--- config.mk ---
export PLATFORM = ihp-sg13g2
export DESIGN_NAME = pipe_stage_skid
export DESIGN_NICKNAME = d
export VERILOG_FILES = /design/src/rtl/pipe_stage_skid.sv
export SDC_FILE = /design/constraint.sdc
export NUM_CORES = 1
export LEC_CHECK = 0
export ABC_CLOCK_PERIOD_IN_PS = 2000
export BUFFER_PORTS_ARGS = -buffer_cell sg13g2_buf_4
export CAP_MARGIN = 5
export CORE_ASPECT_RATIO = 0.9
export CORE_MARGIN = 24
export CORE_UTILIZATION = 35
export CTS_CLUSTER_SIZE = 8
export DETAILED_ROUTE_END_ITERATION = 7
export GPL_TIMING_DRIVEN = 0
export PLACE_DENSITY_LB_ADDON = 0.25
export SYNTH_ARGS = -nofsm -noshare
export SYNTH_HDL_FRONTEND = slang
export SYNTH_SLANG_ARGS = --single-unit
--- constraint.sdc ---
create_clock -name clk -period 2 [get_ports clk]
set_input_delay 0.4 -clock clk [delete_from_list [all_inputs] [get_ports clk]]
set_output_delay 0.4 -clock clk [all_outputs]
set_load 0.05 [all_outputs]
--- src/rtl/pipe_stage_skid.sv ---
// Pipeline stage register with valid/ready handshake, 2-entry skid buffer and exception flush.
// Optional performance counters are enabled by defining PIPE_STAGE_PERF_EN.
module pipe_stage_skid #(
  parameter int          PAYLOAD_W = 128,
  parameter logic [31:0] RESET_PC  = 32'h0000_3000,
  parameter logic [31:0] EXC_PC    = 32'h0000_4180,
  parameter int          CNT_W     = 16
) (
  input  logic                 clk,
  input  logic                 reset,
  input  logic                 flush,
  input  logic                 in_valid,
  output logic                 in_ready,
  input  logic [31:0]          in_instr,
  input  logic [31:0]          in_pc,
  input  logic [PAYLOAD_W-1:0] in_payload,
  output logic                 out_valid,
  input  logic                 out_ready,
  output logic [31:0]          out_instr,
  output logic [31:0]          out_pc,
  output logic [PAYLOAD_W-1:0] out_payload,
`ifdef PIPE_STAGE_PERF_EN
  output logic [CNT_W-1:0]     stall_cnt,
  output logic [CNT_W-1:0]     bubble_cnt,
`endif
  output logic [1:0]           occupancy
);

  logic                 main_valid_q, main_valid_d;
  logic [31:0]          main_instr_q, main_instr_d;
  logic [31:0]          main_pc_q, main_pc_d;
  logic [PAYLOAD_W-1:0] main_payload_q, main_payload_d;
  logic                 skid_valid_q, skid_valid_d;
  logic [31:0]          skid_instr_q, skid_instr_d;
  logic [31:0]          skid_pc_q, skid_pc_d;
  logic [PAYLOAD_W-1:0] skid_payload_q, skid_payload_d;
  logic                 in_ready_q;
  logic                 accept, deliver;

  assign accept  = in_valid & in_ready_q;
  assign deliver = main_valid_q & out_ready;

  always_comb begin
    main_valid_d   = main_valid_q;
    main_instr_d   = main_instr_q;
    main_pc_d      = main_pc_q;
    main_payload_d = main_payload_q;
    skid_valid_d   = skid_valid_q;
    skid_instr_d   = skid_instr_q;
    skid_pc_d      = skid_pc_q;
    skid_payload_d = skid_payload_q;
    if (reset || flush) begin
      main_valid_d   = 1'b0;
      main_instr_d   = '0;
      main_pc_d      = reset ? RESET_PC : EXC_PC;
      main_payload_d = '0;
      skid_valid_d   = 1'b0;
      skid_instr_d   = '0;
      skid_pc_d      = '0;
      skid_payload_d = '0;
    end else if (!main_valid_q) begin
      if (accept) begin
        main_valid_d   = 1'b1;
        main_instr_d   = in_instr;
        main_pc_d      = in_pc;
        main_payload_d = in_payload;
      end
    end else if (skid_valid_q) begin
      // FULL: in_ready is low, so only a deliver can move the skid beat forward
      if (deliver) begin
        main_instr_d   = skid_instr_q;
        main_pc_d      = skid_pc_q;
        main_payload_d = skid_payload_q;
        skid_valid_d   = 1'b0;
      end
    end else begin
      if (accept && deliver) begin
        main_instr_d   = in_instr;
        main_pc_d      = in_pc;
        main_payload_d = in_payload;
      end else if (accept) begin
        skid_valid_d   = 1'b1;
        skid_instr_d   = in_instr;
        skid_pc_d      = in_pc;
        skid_payload_d = in_payload;
      end else if (deliver) begin
        main_valid_d   = 1'b0;
      end
    end
  end

  always_ff @(posedge clk) begin
    main_valid_q   <= main_valid_d;
    main_instr_q   <= main_instr_d;
    main_pc_q      <= main_pc_d;
    main_payload_q <= main_payload_d;
    skid_valid_q   <= skid_valid_d;
    skid_instr_q   <= skid_instr_d;
    skid_pc_q      <= skid_pc_d;
    skid_payload_q <= skid_payload_d;
    // Registered copy keeps back-pressure from forming a combinational path
    in_ready_q     <= !skid_valid_d;
  end

  assign in_ready    = in_ready_q;
  assign out_valid   = main_valid_q;
  assign out_instr   = main_valid_q ? main_instr_q : 32'h0;
  assign out_pc      = main_pc_q;
  assign out_payload = main_payload_q;
  assign occupancy   = {1'b0, main_valid_q} + {1'b0, skid_valid_q};

`ifdef PIPE_STAGE_PERF_EN
  logic [CNT_W-1:0] stall_cnt_q, bubble_cnt_q;

  always_ff @(posedge clk) begin
    if (reset) begin
      stall_cnt_q  <= '0;
      bubble_cnt_q <= '0;
    end else begin
      if (main_valid_q && !out_ready && !(&stall_cnt_q))
        stall_cnt_q <= stall_cnt_q + CNT_W'(1);
      if ((!main_valid_q || flush) && !(&bubble_cnt_q))
        bubble_cnt_q <= bubble_cnt_q + CNT_W'(1);
    end
  end

  assign stall_cnt  = stall_cnt_q;
  assign bubble_cnt = bubble_cnt_q;
`endif

endmodule

==> results of run 1 <==
-- placed cells by master, fill, tap and decap left out, drive strengths merged, types with 2 or more instances in the layout --
cell type and n:
mux2 194, tiehi 387, nand2 386, nor3 188, dfrbpq 387, buf 766
and2 32, o21ai 6, nand2b 3, inv 6, a21o 2, nor2 375
a21oi 197
-- worst paths after layout --
check	from	endpoint	slack (ps)
max	out_valid	occupancy[1]	160
min	reset	out_pc[8]	220
max reg2reg	out_valid	out_payload[82]	190
min reg2reg	skid_payload_q[121]	skid_payload_q[121]	300
-- metrics by stage --
stage               setup WS (ps)  hold WS (ps)  cells
floorplan                     590           275   2329
global placement              508           286   2719
detailed placement           -982           287   2869
CTS                          27.0           151   2935
global route                 11.2           163   2935
finish                        160           222   2935
-- layer usage --
layer	share of wire	vias to the layer above
Metal1	-	8322
Metal2	0.53	7215
Metal3	0.46	154
Metal5	0	-
Metal4	0.014	0
-- state kept, by name, indices dropped and copies added (netlist names) --
register / count
out_payload: 128
skid_payload_q: 128
main_instr_q: 32
out_pc: 32
skid_instr_q: 32
skid_pc_q: 32
in_ready: 1
out_valid: 1
skid_valid_q: 1
-- area by class of cell --
type / instances / area (sq um)
fillers: 6068 / 55500
tie cells: 387 / 2810
plain buffers: 160 / 3950
repair buffers: 540 / 6840
clock buffers: 66 / 2990
inverters: 6 / 32.7
multi-input cells: 1389 / 14700
flip-flops and latches: 387 / 19000
-- what timing repair did --
item	in CTS	in global routing
setup endpoints to repair	283	54
pin swaps	0	0
resized for setup	20	7
cloned	0	0
-- logic make-up (layout without fill, tap and decap cells) --
kind of cell	count (synthesis)	in the layout	share of synthesized area
other	1	387	0.000193
buffers and inverters	166	772	0.106
AO/OA/AOI/OAI	206	206	0.0670
AND/OR/NAND/NOR	988	988	0.230
XOR/XNOR	1	1	0.000385
multiplexers	194	194	0.0934
flip-flops	387	387	0.503
-- power by group through the flow --
stage	registers (mW)	logic (mW)	clock network, mW
floorplan	11.1	0.847	0
detailed placement	10.9	1.81	0
CTS	10.8	1.81	7.37
finish	10.8	1.80	7.27
global route	10.8	1.95	7.67
global placement	10.9	1.71	0
==> flow_summary_export.csv, run 1 <==
group,metric,value,unit
critical_path,path_class,"reg2out",
global_routing,grt_remaining_overflow,0,
worst_hold_path,whs_path_depth,2,
clock_network,cts_setup_buffers,0,
global_routing,track_usage,0.0865,
drt,dr_wl_metal3,43.4,mm
clock_network,cts_max_path_buffers,3,
drt,viasPerCell,5.35,
global_routing,busiest_layer,"Metal2",
power,power_leakage,3870,nW
drt,wirelength_metal2,50.3,mm
critical_path,worst-path-max-fanout,8,
power,internal_power,16.3,mW
outcome,status,"complete, no violations",
finish,post-route-cell-area,50300,sq um
worst_hold_path,hold_class,"in2reg",
drt,wl_metal4,1.32,mm
placement,gp_congestion,0.581,
yosys,synth_top_area_cell,"dfrbpq_1",
power,power.share.clock,0.366,
floorplanning,pin_count,393,
power,power,19.9,mW
critical_path,crit_family,"buffers and inverters",
yosys,synthCells,1943,
drt,finalWirelength,95.1,mm
critical_path,crit_path_max_incr_delay,210,ps
global_routing,grt_use_metal2,0.206,
critical_path,crit_top_cell,"buf_8",
drt,drc,0,
floorplanning,rows,81,
power,switching_share,0.179,
global_routing,grt_start_max_net_pins,9,
sta,worst_pin_slew,401,ps
drt,ant_nets,0,
clock_network,cts_tree,"done",
floorplanning,initial_utilization,0.356,
clock_network,cts_num_sinks,387,
critical_path,cp.required,1600,ps
power,ir_drop,16.7,mV
clock_network,path_clk_slew,30,ps
yosys,yosysTopAreaCellShare,0.503,
global_routing,grt_pass1_vias,17200,
finish,area_growth,33.5,%
finish,final_util,0.475,
sta,setup_viol,0,
floorplanning,taps,0,
sta,min_period_over_period,0.920,
finish,layout-drive-gt1-share,0.312,
floorplanning,dieArea,141000,sq um
sta,period_needed,1840,ps
clock_network,ctsHoldBuffers,0,
critical_path,cp_cell_sequence,"buf_8, buf_16, buf_8, nand2_2, buf_8, buf_8, buf_4, buf_4, buf_8, inv_1, buf_4",
clock_network,clk_latency,300,ps
sta,finalHoldViolCount,0,
power,pwr_density_cell,395,nW/um^2
flow_run,drv_cap,0,
yosys,avgSynthCellArea,19.4,sq um
yosys,yosysWarnings,1,
drt,drt_iter0_markers,601,
yosys,ys_seq_area_frac,0.503,
yosys,yosysMostFrequentCell,"dfrbpq_1",
global_routing,antenna_found_initial,1,
yosys,netlist_top_cells_count,"dfrbpq_1 (387), nand2_1 (355), nor2_1 (334)",
critical_path,worstPathArrival,1440,ps
power,combinationalPowerShare,0.090,
yosys,yosys.cell_types.count,28,
placement,dpl.hpwl,77.9,mm
finish,nets,3126,
critical_path,crit_slowest_cell,"dfrbpq_2",
power,p_seq_frac,0.543,
critical_path,crit_path_end_kind,"primary output",
floorplanning,coreArea,106000,sq um
clock_network,htreeDepth,3,
sta,relSlewSlack,0.840,
sta,fin_setup_tns,0,ps
yosys,synth_area_leaders,"dfrbpq_1 (50%), mux2_1 (9.3%), nand2_1 (6.8%)",
clock_network,root_buffer,"buf_16",
floorplanning,die_w,394,microns
sta,rsz0062_at_grt,"false",
critical_path,crit_path_start_kind,"flip-flop",
sta,slew_violations,0,
clock_network,cts_buffers,58,
yosys,ys.flop_type,"dfrbpq_1",
placement,placed_cell_area,47200,sq um
critical_path,worst-path-stages,11,
drt,firstDrtPassIters,5,
global_routing,use_metal4,0.00185,
yosys,ys_ff_latch,387,
global_routing,grt_pass1_wl,137,mm
placement,portBuffers,390,
drt,avgRoutedWirePerCell,32.4,microns
sta,fin_skew,8.43,ps
floorplanning,die_h,359,microns
sta,drv_fanout,0,
finish,antennaDiodeCount,0,
power,switching_power,3.55,mW
critical_path,critPathBufInv,10,
yosys,syn_area,37700,sq um
critical_path,ff2ff_path_depth,13,
global_routing,grt_use_metal3,0.144,
sta,fmax,543,MHz
drt,vias,15700,
Note: power is estimated with default switching activity, not from simulation.
==> inputs of run 2 (changes only) <==
--- a/config.mk
+++ b/config.mk
@@ -9,12 +9,13 @@
 export BUFFER_PORTS_ARGS = -buffer_cell sg13g2_buf_4
 export CAP_MARGIN = 5
 export CORE_ASPECT_RATIO = 0.9
-export CORE_MARGIN = 24
+export CORE_MARGIN = 18
 export CORE_UTILIZATION = 35
 export CTS_CLUSTER_SIZE = 8
 export DETAILED_ROUTE_END_ITERATION = 7
 export GPL_TIMING_DRIVEN = 0
 export PLACE_DENSITY_LB_ADDON = 0.25
+export RECOVER_POWER = 25
 export SYNTH_ARGS = -nofsm -noshare
 export SYNTH_HDL_FRONTEND = slang
 export SYNTH_SLANG_ARGS = --single-unit
==> flow_summary_export.csv, run 2 (same netlist as run 1, synthesis figures left out) <==
group,metric,value,unit
drt,avgRoutedWirePerCell,31.2,microns
drt,viasPerCell,5.36,
placement,portBuffers,390,
finish,layout-drive-gt1-share,0.263,
power,ir_drop,17.4,mV
clock_network,cts_buffers,58,
critical_path,critPathBufInv,6,
global_routing,grt_pass1_wl,134,mm
sta,fin_setup_tns,0,ps
sta,drv_fanout,0,
critical_path,crit_path_max_incr_delay,330,ps
finish,area_growth,30.8,%
clock_network,cts_setup_buffers,0,
drt,firstDrtPassIters,5,
sta,slew_violations,0,
placement,gp_congestion,0.506,
sta,min_period_over_period,0.916,
finish,nets,3126,
power,power,19.7,mW
critical_path,cp.required,2160,ps
flow_run,drv_cap,0,
clock_network,path_clk_slew,30,ps
global_routing,grt_remaining_overflow,0,
floorplanning,taps,0,
finish,n_fill_cell,6220,
floorplanning,rows,82,
drt,ant_nets,0,
global_routing,grt_pass1_vias,16900,
floorplanning,die_w,382,microns
sta,period_needed,1830,ps
sta,finalHoldViolCount,0,
sta,rsz0062_at_grt,"false",
clock_network,ctsHoldBuffers,0,
sta,fmax,546,MHz
clock_network,cts_tree,"done",
finish,antennaDiodeCount,0,
worst_hold_path,hold_class,"in2reg",
clock_network,root_buffer,"buf_16",
floorplanning,die_h,347,microns
global_routing,antenna_found_initial,0,
global_routing,grt_start_max_net_pins,9,
clock_network,htreeDepth,3,
critical_path,crit_family,"buffers and inverters",
sta,fin_skew,4.33,ps
critical_path,crit_slowest_cell,"buf_2",
critical_path,path_class,"reg2reg",
drt,drt_iter0_markers,661,
clock_network,cts_max_path_buffers,3,
critical_path,r2r_slack,170,ps
critical_path,cp_cell_sequence,"buf_8, nand3_1, or3_1, buf_1, buf_16, buf_2, buf_16, buf_1, nand2_2, a21oi_2",
critical_path,worst-path-max-fanout,8,
finish,final_cell_mix,"dfrbpq_1 (387), tiehi (387), nand2_1 (355)",
floorplanning,dieArea,133000,sq um
floorplanning,pin_count,393,
drt,vias,15700,
sta,hold-worst-slack,227,ps
global_routing,track_usage,0.0886,
drt,drc,0,
critical_path,crit_path_start_kind,"flip-flop",
clock_network,clk_latency,290,ps
power,power_leakage,3970,nW
floorplanning,initial_utilization,0.352,
critical_path,crit_path_end_kind,"flip-flop",
clock_network,cts_num_sinks,387,
sta,relSlewSlack,0.841,
sta,setup_viol,0,
placement,dpl.hpwl,74.5,mm
critical_path,worstPathArrival,1990,ps
drt,finalWirelength,91.4,mm
sta,worst_pin_slew,400,ps
floorplanning,coreArea,107000,sq um
power,pwr_density_cell,401,nW/um^2
outcome,status,"complete, no violations",
[run 2: cell types whose count changed in the layout (fill, tap and decap cells not counted)]
cell      previous run  this run
buf_1              154       299
buf_4              420       277
buf_2               38        35
buf_8               35        36
dfrbpq_1           386       387
dfrbpq_2             1         0
[run 2: layout make-up]
cell class / count / area [sq um] / area share
plain buffers: 160 / 3940 / 0.0800
clock buffers: 66 / 2990 / 0.0608
inverters: 6 / 32.7 / 0.000663
multi-input cells: 1389 / 14700 / 0.299
flip-flops and latches: 387 / 19000 / 0.385
tie cells: 387 / 2810 / 0.0570
repair buffers: 540 / 5820 / 0.118
[run 2: final timing paths]
check | startpoint | endpoint | cells after the start
setup / recovery | out_valid | skid_payload_q[103] | 10
hold / removal | reset | out_pc[8] | 2
setup reg to reg | out_valid | skid_payload_q[103] | 10
hold reg to reg | skid_payload_q[126] | skid_payload_q[126] | 2
[run 2: timing repair]
action,CTS,global route
resized for setup,18,6
hold endpoints to repair,0,0
setup endpoints to repair,289,86
[run 2: through the flow]
step / area [sq um] / util / worst slack (ps) / instances
final: 49300 / 0.461 / 168 / 2935
after global routing: 49300 / 0.461 / 35.1 / 2935
after CTS: 50300 / 0.470 / 5.27 / 2935
after detailed placement: 47200 / 0.441 / -1090 / 2869
after global placement: 46100 / 0.431 / 527 / 2719
after floorplan: 40500 / - / 590 / 2329
[run 2: metal layers]
metal	wire length, microns	track usage	up-vias
Metal5	0	0	-
Metal4	1190	0.00136	0
Metal3	34600	0.124	159
Metal2	55600	0.241	7246
Metal1	-	-	8324
[run 2: worst register-to-register path: cells and delay by family (launching register included)]
kind	cells	stage delay [ps]
flip-flops	1	180
buffers and inverters	6	1150
AND/OR/NAND/NOR	3	280
AO/OA/AOI/OAI	1	80
[run 2: report_power, final]
group          total (mW)  internal, mW  switching (mW)
registers            10.8          10.7          0.0675
clock network        7.24          4.79            2.45
logic                1.72         0.721           0.994
==> inputs of run 3 (changes only) <==
--- a/config.mk
+++ b/config.mk
@@ -11,7 +11,7 @@
 export CORE_ASPECT_RATIO = 0.9
 export CORE_MARGIN = 18
 export CORE_UTILIZATION = 35
-export CTS_CLUSTER_SIZE = 8
+export CTS_BUF_LIST = sg13g2_buf_4 sg13g2_buf_8
 export DETAILED_ROUTE_END_ITERATION = 7
 export GPL_TIMING_DRIVEN = 0
 export PLACE_DENSITY_LB_ADDON = 0.25
==> flow_summary_export.csv, run 3 (same netlist as run 1, synthesis figures left out) <==
group,metric,value,unit
worst_hold_path,hold-path-endpoint,"out_pc[8]",
placement,gp_congestion,0.506,
drt,ant_nets,0,
sta,relSlewSlack,0.841,
critical_path,cp_cell_sequence,"buf_8, buf_16, buf_8, nand2_2, buf_8, buf_8, buf_8, buf_4, buf_4, inv_1, buf_4",
placement,dpl.hpwl,74.5,mm
critical_path,crit_path_max_incr_delay,190,ps
sta,worst_pin_slew,398,ps
floorplanning,dieArea,133000,sq um
sta,rsz0062_at_grt,"false",
critical_path,crit_path_start_kind,"flip-flop",
power,pwr_density_cell,354,nW/um^2
floorplanning,coreArea,107000,sq um
critical_path,crit_family,"buffers and inverters",
clock_network,htreeDepth,3,
worst_hold_path,hp-start,"reset",
finish,fin_cells,2936,
clock_network,ctsHoldBuffers,0,
floorplanning,die_h,347,microns
finish,layout-drive-gt1-share,0.264,
finish,mostFrequentLayoutCell,"tiehi",
drt,drt_iter0_markers,599,
critical_path,reg2reg_to,"out_payload[73]",
critical_path,worst-path-max-fanout,8,
sta,finalHoldViolCount,0,
global_routing,antenna_found_initial,0,
power,power_leakage,4020,nW
sta,fin_skew,8.49,ps
drt,avgRoutedWirePerCell,31.1,microns
placement,portBuffers,390,
worst_hold_path,hold_class,"in2reg",
global_routing,grt_start_max_net_pins,9,
power,ir_drop,9.97,mV
critical_path,critPathBufInv,10,
sta,slew_violations,0,
critical_path,crit_top_cell,"buf_8",
drt,dr_wl_metal3,34.5,mm
floorplanning,rows,82,
finish,final_util,0.447,
drt,wl_metal4,1.32,mm
sta,setup_viol,0,
drt,drc,0,
global_routing,grt_pass1_wl,133,mm
clock_network,clk_latency,330,ps
global_routing,grt_pass1_vias,16900,
critical_path,r2r_start,"skid_valid_q",
clock_network,cts_tree,"done",
drt,viasPerCell,5.33,
clock_network,cts_setup_buffers,0,
drt,finalWirelength,91.2,mm
placement,dpl_worst_slack,-1090,ps
sta,fin_setup_tns,0,ps
global_routing,grt_remaining_overflow,0,
sta,min_period_over_period,0.928,
clock_network,cts_num_sinks,387,
finish,final_cell_mix,"tiehi (387), dfrbpq_1 (386), nand2_1 (355)",
outcome,status,"complete, no violations",
drt,wirelength_metal2,55.4,mm
clock_network,cts_buffers,58,
critical_path,path_class,"reg2out",
floorplanning,pin_count,393,
sta,period_needed,1860,ps
critical_path,cp.required,1600,ps
finish,nets,3126,
placement,placed_cell_area,47200,sq um
critical_path,crit_slowest_cell,"dfrbpq_2",
critical_path,worstPathArrival,1460,ps
sta,drv_fanout,0,
floorplanning,initial_utilization,0.352,
drt,top_layer_used,"Metal4",
floorplanning,die_w,382,microns
floorplanning,taps,0,
clock_network,cts_max_path_buffers,3,
drt,vias,15700,
finish,antennaDiodeCount,0,
global_routing,track_usage,0.0882,
finish,post-route-cell-area,47800,sq um
critical_path,crit_path_end_kind,"primary output",
flow_run,drv_cap,0,
placement,placedCellCount,2869,
sta,fmax,539,MHz
sta,setup_slack,144,ps
finish,area_growth,27.0,%
clock_network,path_clk_slew,40,ps
critical_path,r2r_slack,160,ps
worst_hold_path,whs_path_depth,2,
drt,firstDrtPassIters,4,
clock_network,root_buffer,"buf_8",
critical_path,ff2ff_path_depth,12,
==> run 3: worst max path at each step <==
| stage | startpoint | to | slack, ps | depth (start not counted) |
|---|---|---|---|---|
| after detailed placement | out_valid | out_payload[108] | -1090 | 13 |
| after global placement | flush | skid_payload_q[55] | 530 | 6 |
| after CTS | out_valid | out_payload[108] | 40 | 13 |
| after floorplan | out_valid | occupancy[1] | 590 | 7 |
| after global routing | out_valid | occupancy[1] | 6 | 11 |
| final | out_valid | occupancy[1] | 140 | 11 |
==> run 3: layout make-up <==
type                    count  area [sq um]
fillers                  6342         59100
clock inverters             2          16.3
multi-input cells        1389         14700
inverters                   6          32.7
plain buffers             160          3940
tie cells                 387          2810
clock buffers              65          1530
flip-flops and latches    387         19000
repair buffers            540          5840
==> run 3: layer usage <==
metal | global-route usage | up-vias
Metal5 | 0 | -
Metal4 | 0.00231 | 0
Metal3 | 0.124 | 149
Metal2 | 0.239 | 7196
Metal1 | - | 8315
==> run 3: worst reg2reg max path: stages (launching register included) <==
cell	delay, ps
dfrbpq_1	180
buf_8	80
a22oi_1	90
buf_4	130
nand2b_2	110
buf_16	80
buf_4	180
buf_16	130
buf_4	220
buf_16	140
buf_1	190
nor2_1	110
nor3_2	70
==> run 3: through the flow <==
stage	hold WS, ps	power, mW
after floorplan	275	11.9
after CTS	139	17.1
after global routing	130	17.5
final	187	16.9
after detailed placement	287	12.7
after global placement	286	12.6
==> run 3: repair_timing <==
action,4_1_cts,5_1_grt
endpoints found under the setup margin,293,76
cloned,0,0
gates resized for setup,20,4
==> run 3: where the power goes <==
part	total (mW)	switching, mW	internal [mW]
Sequential	10.8	0.0674	10.7
Combinational	1.71	0.992	0.723
Clock	4.46	2.06	2.40
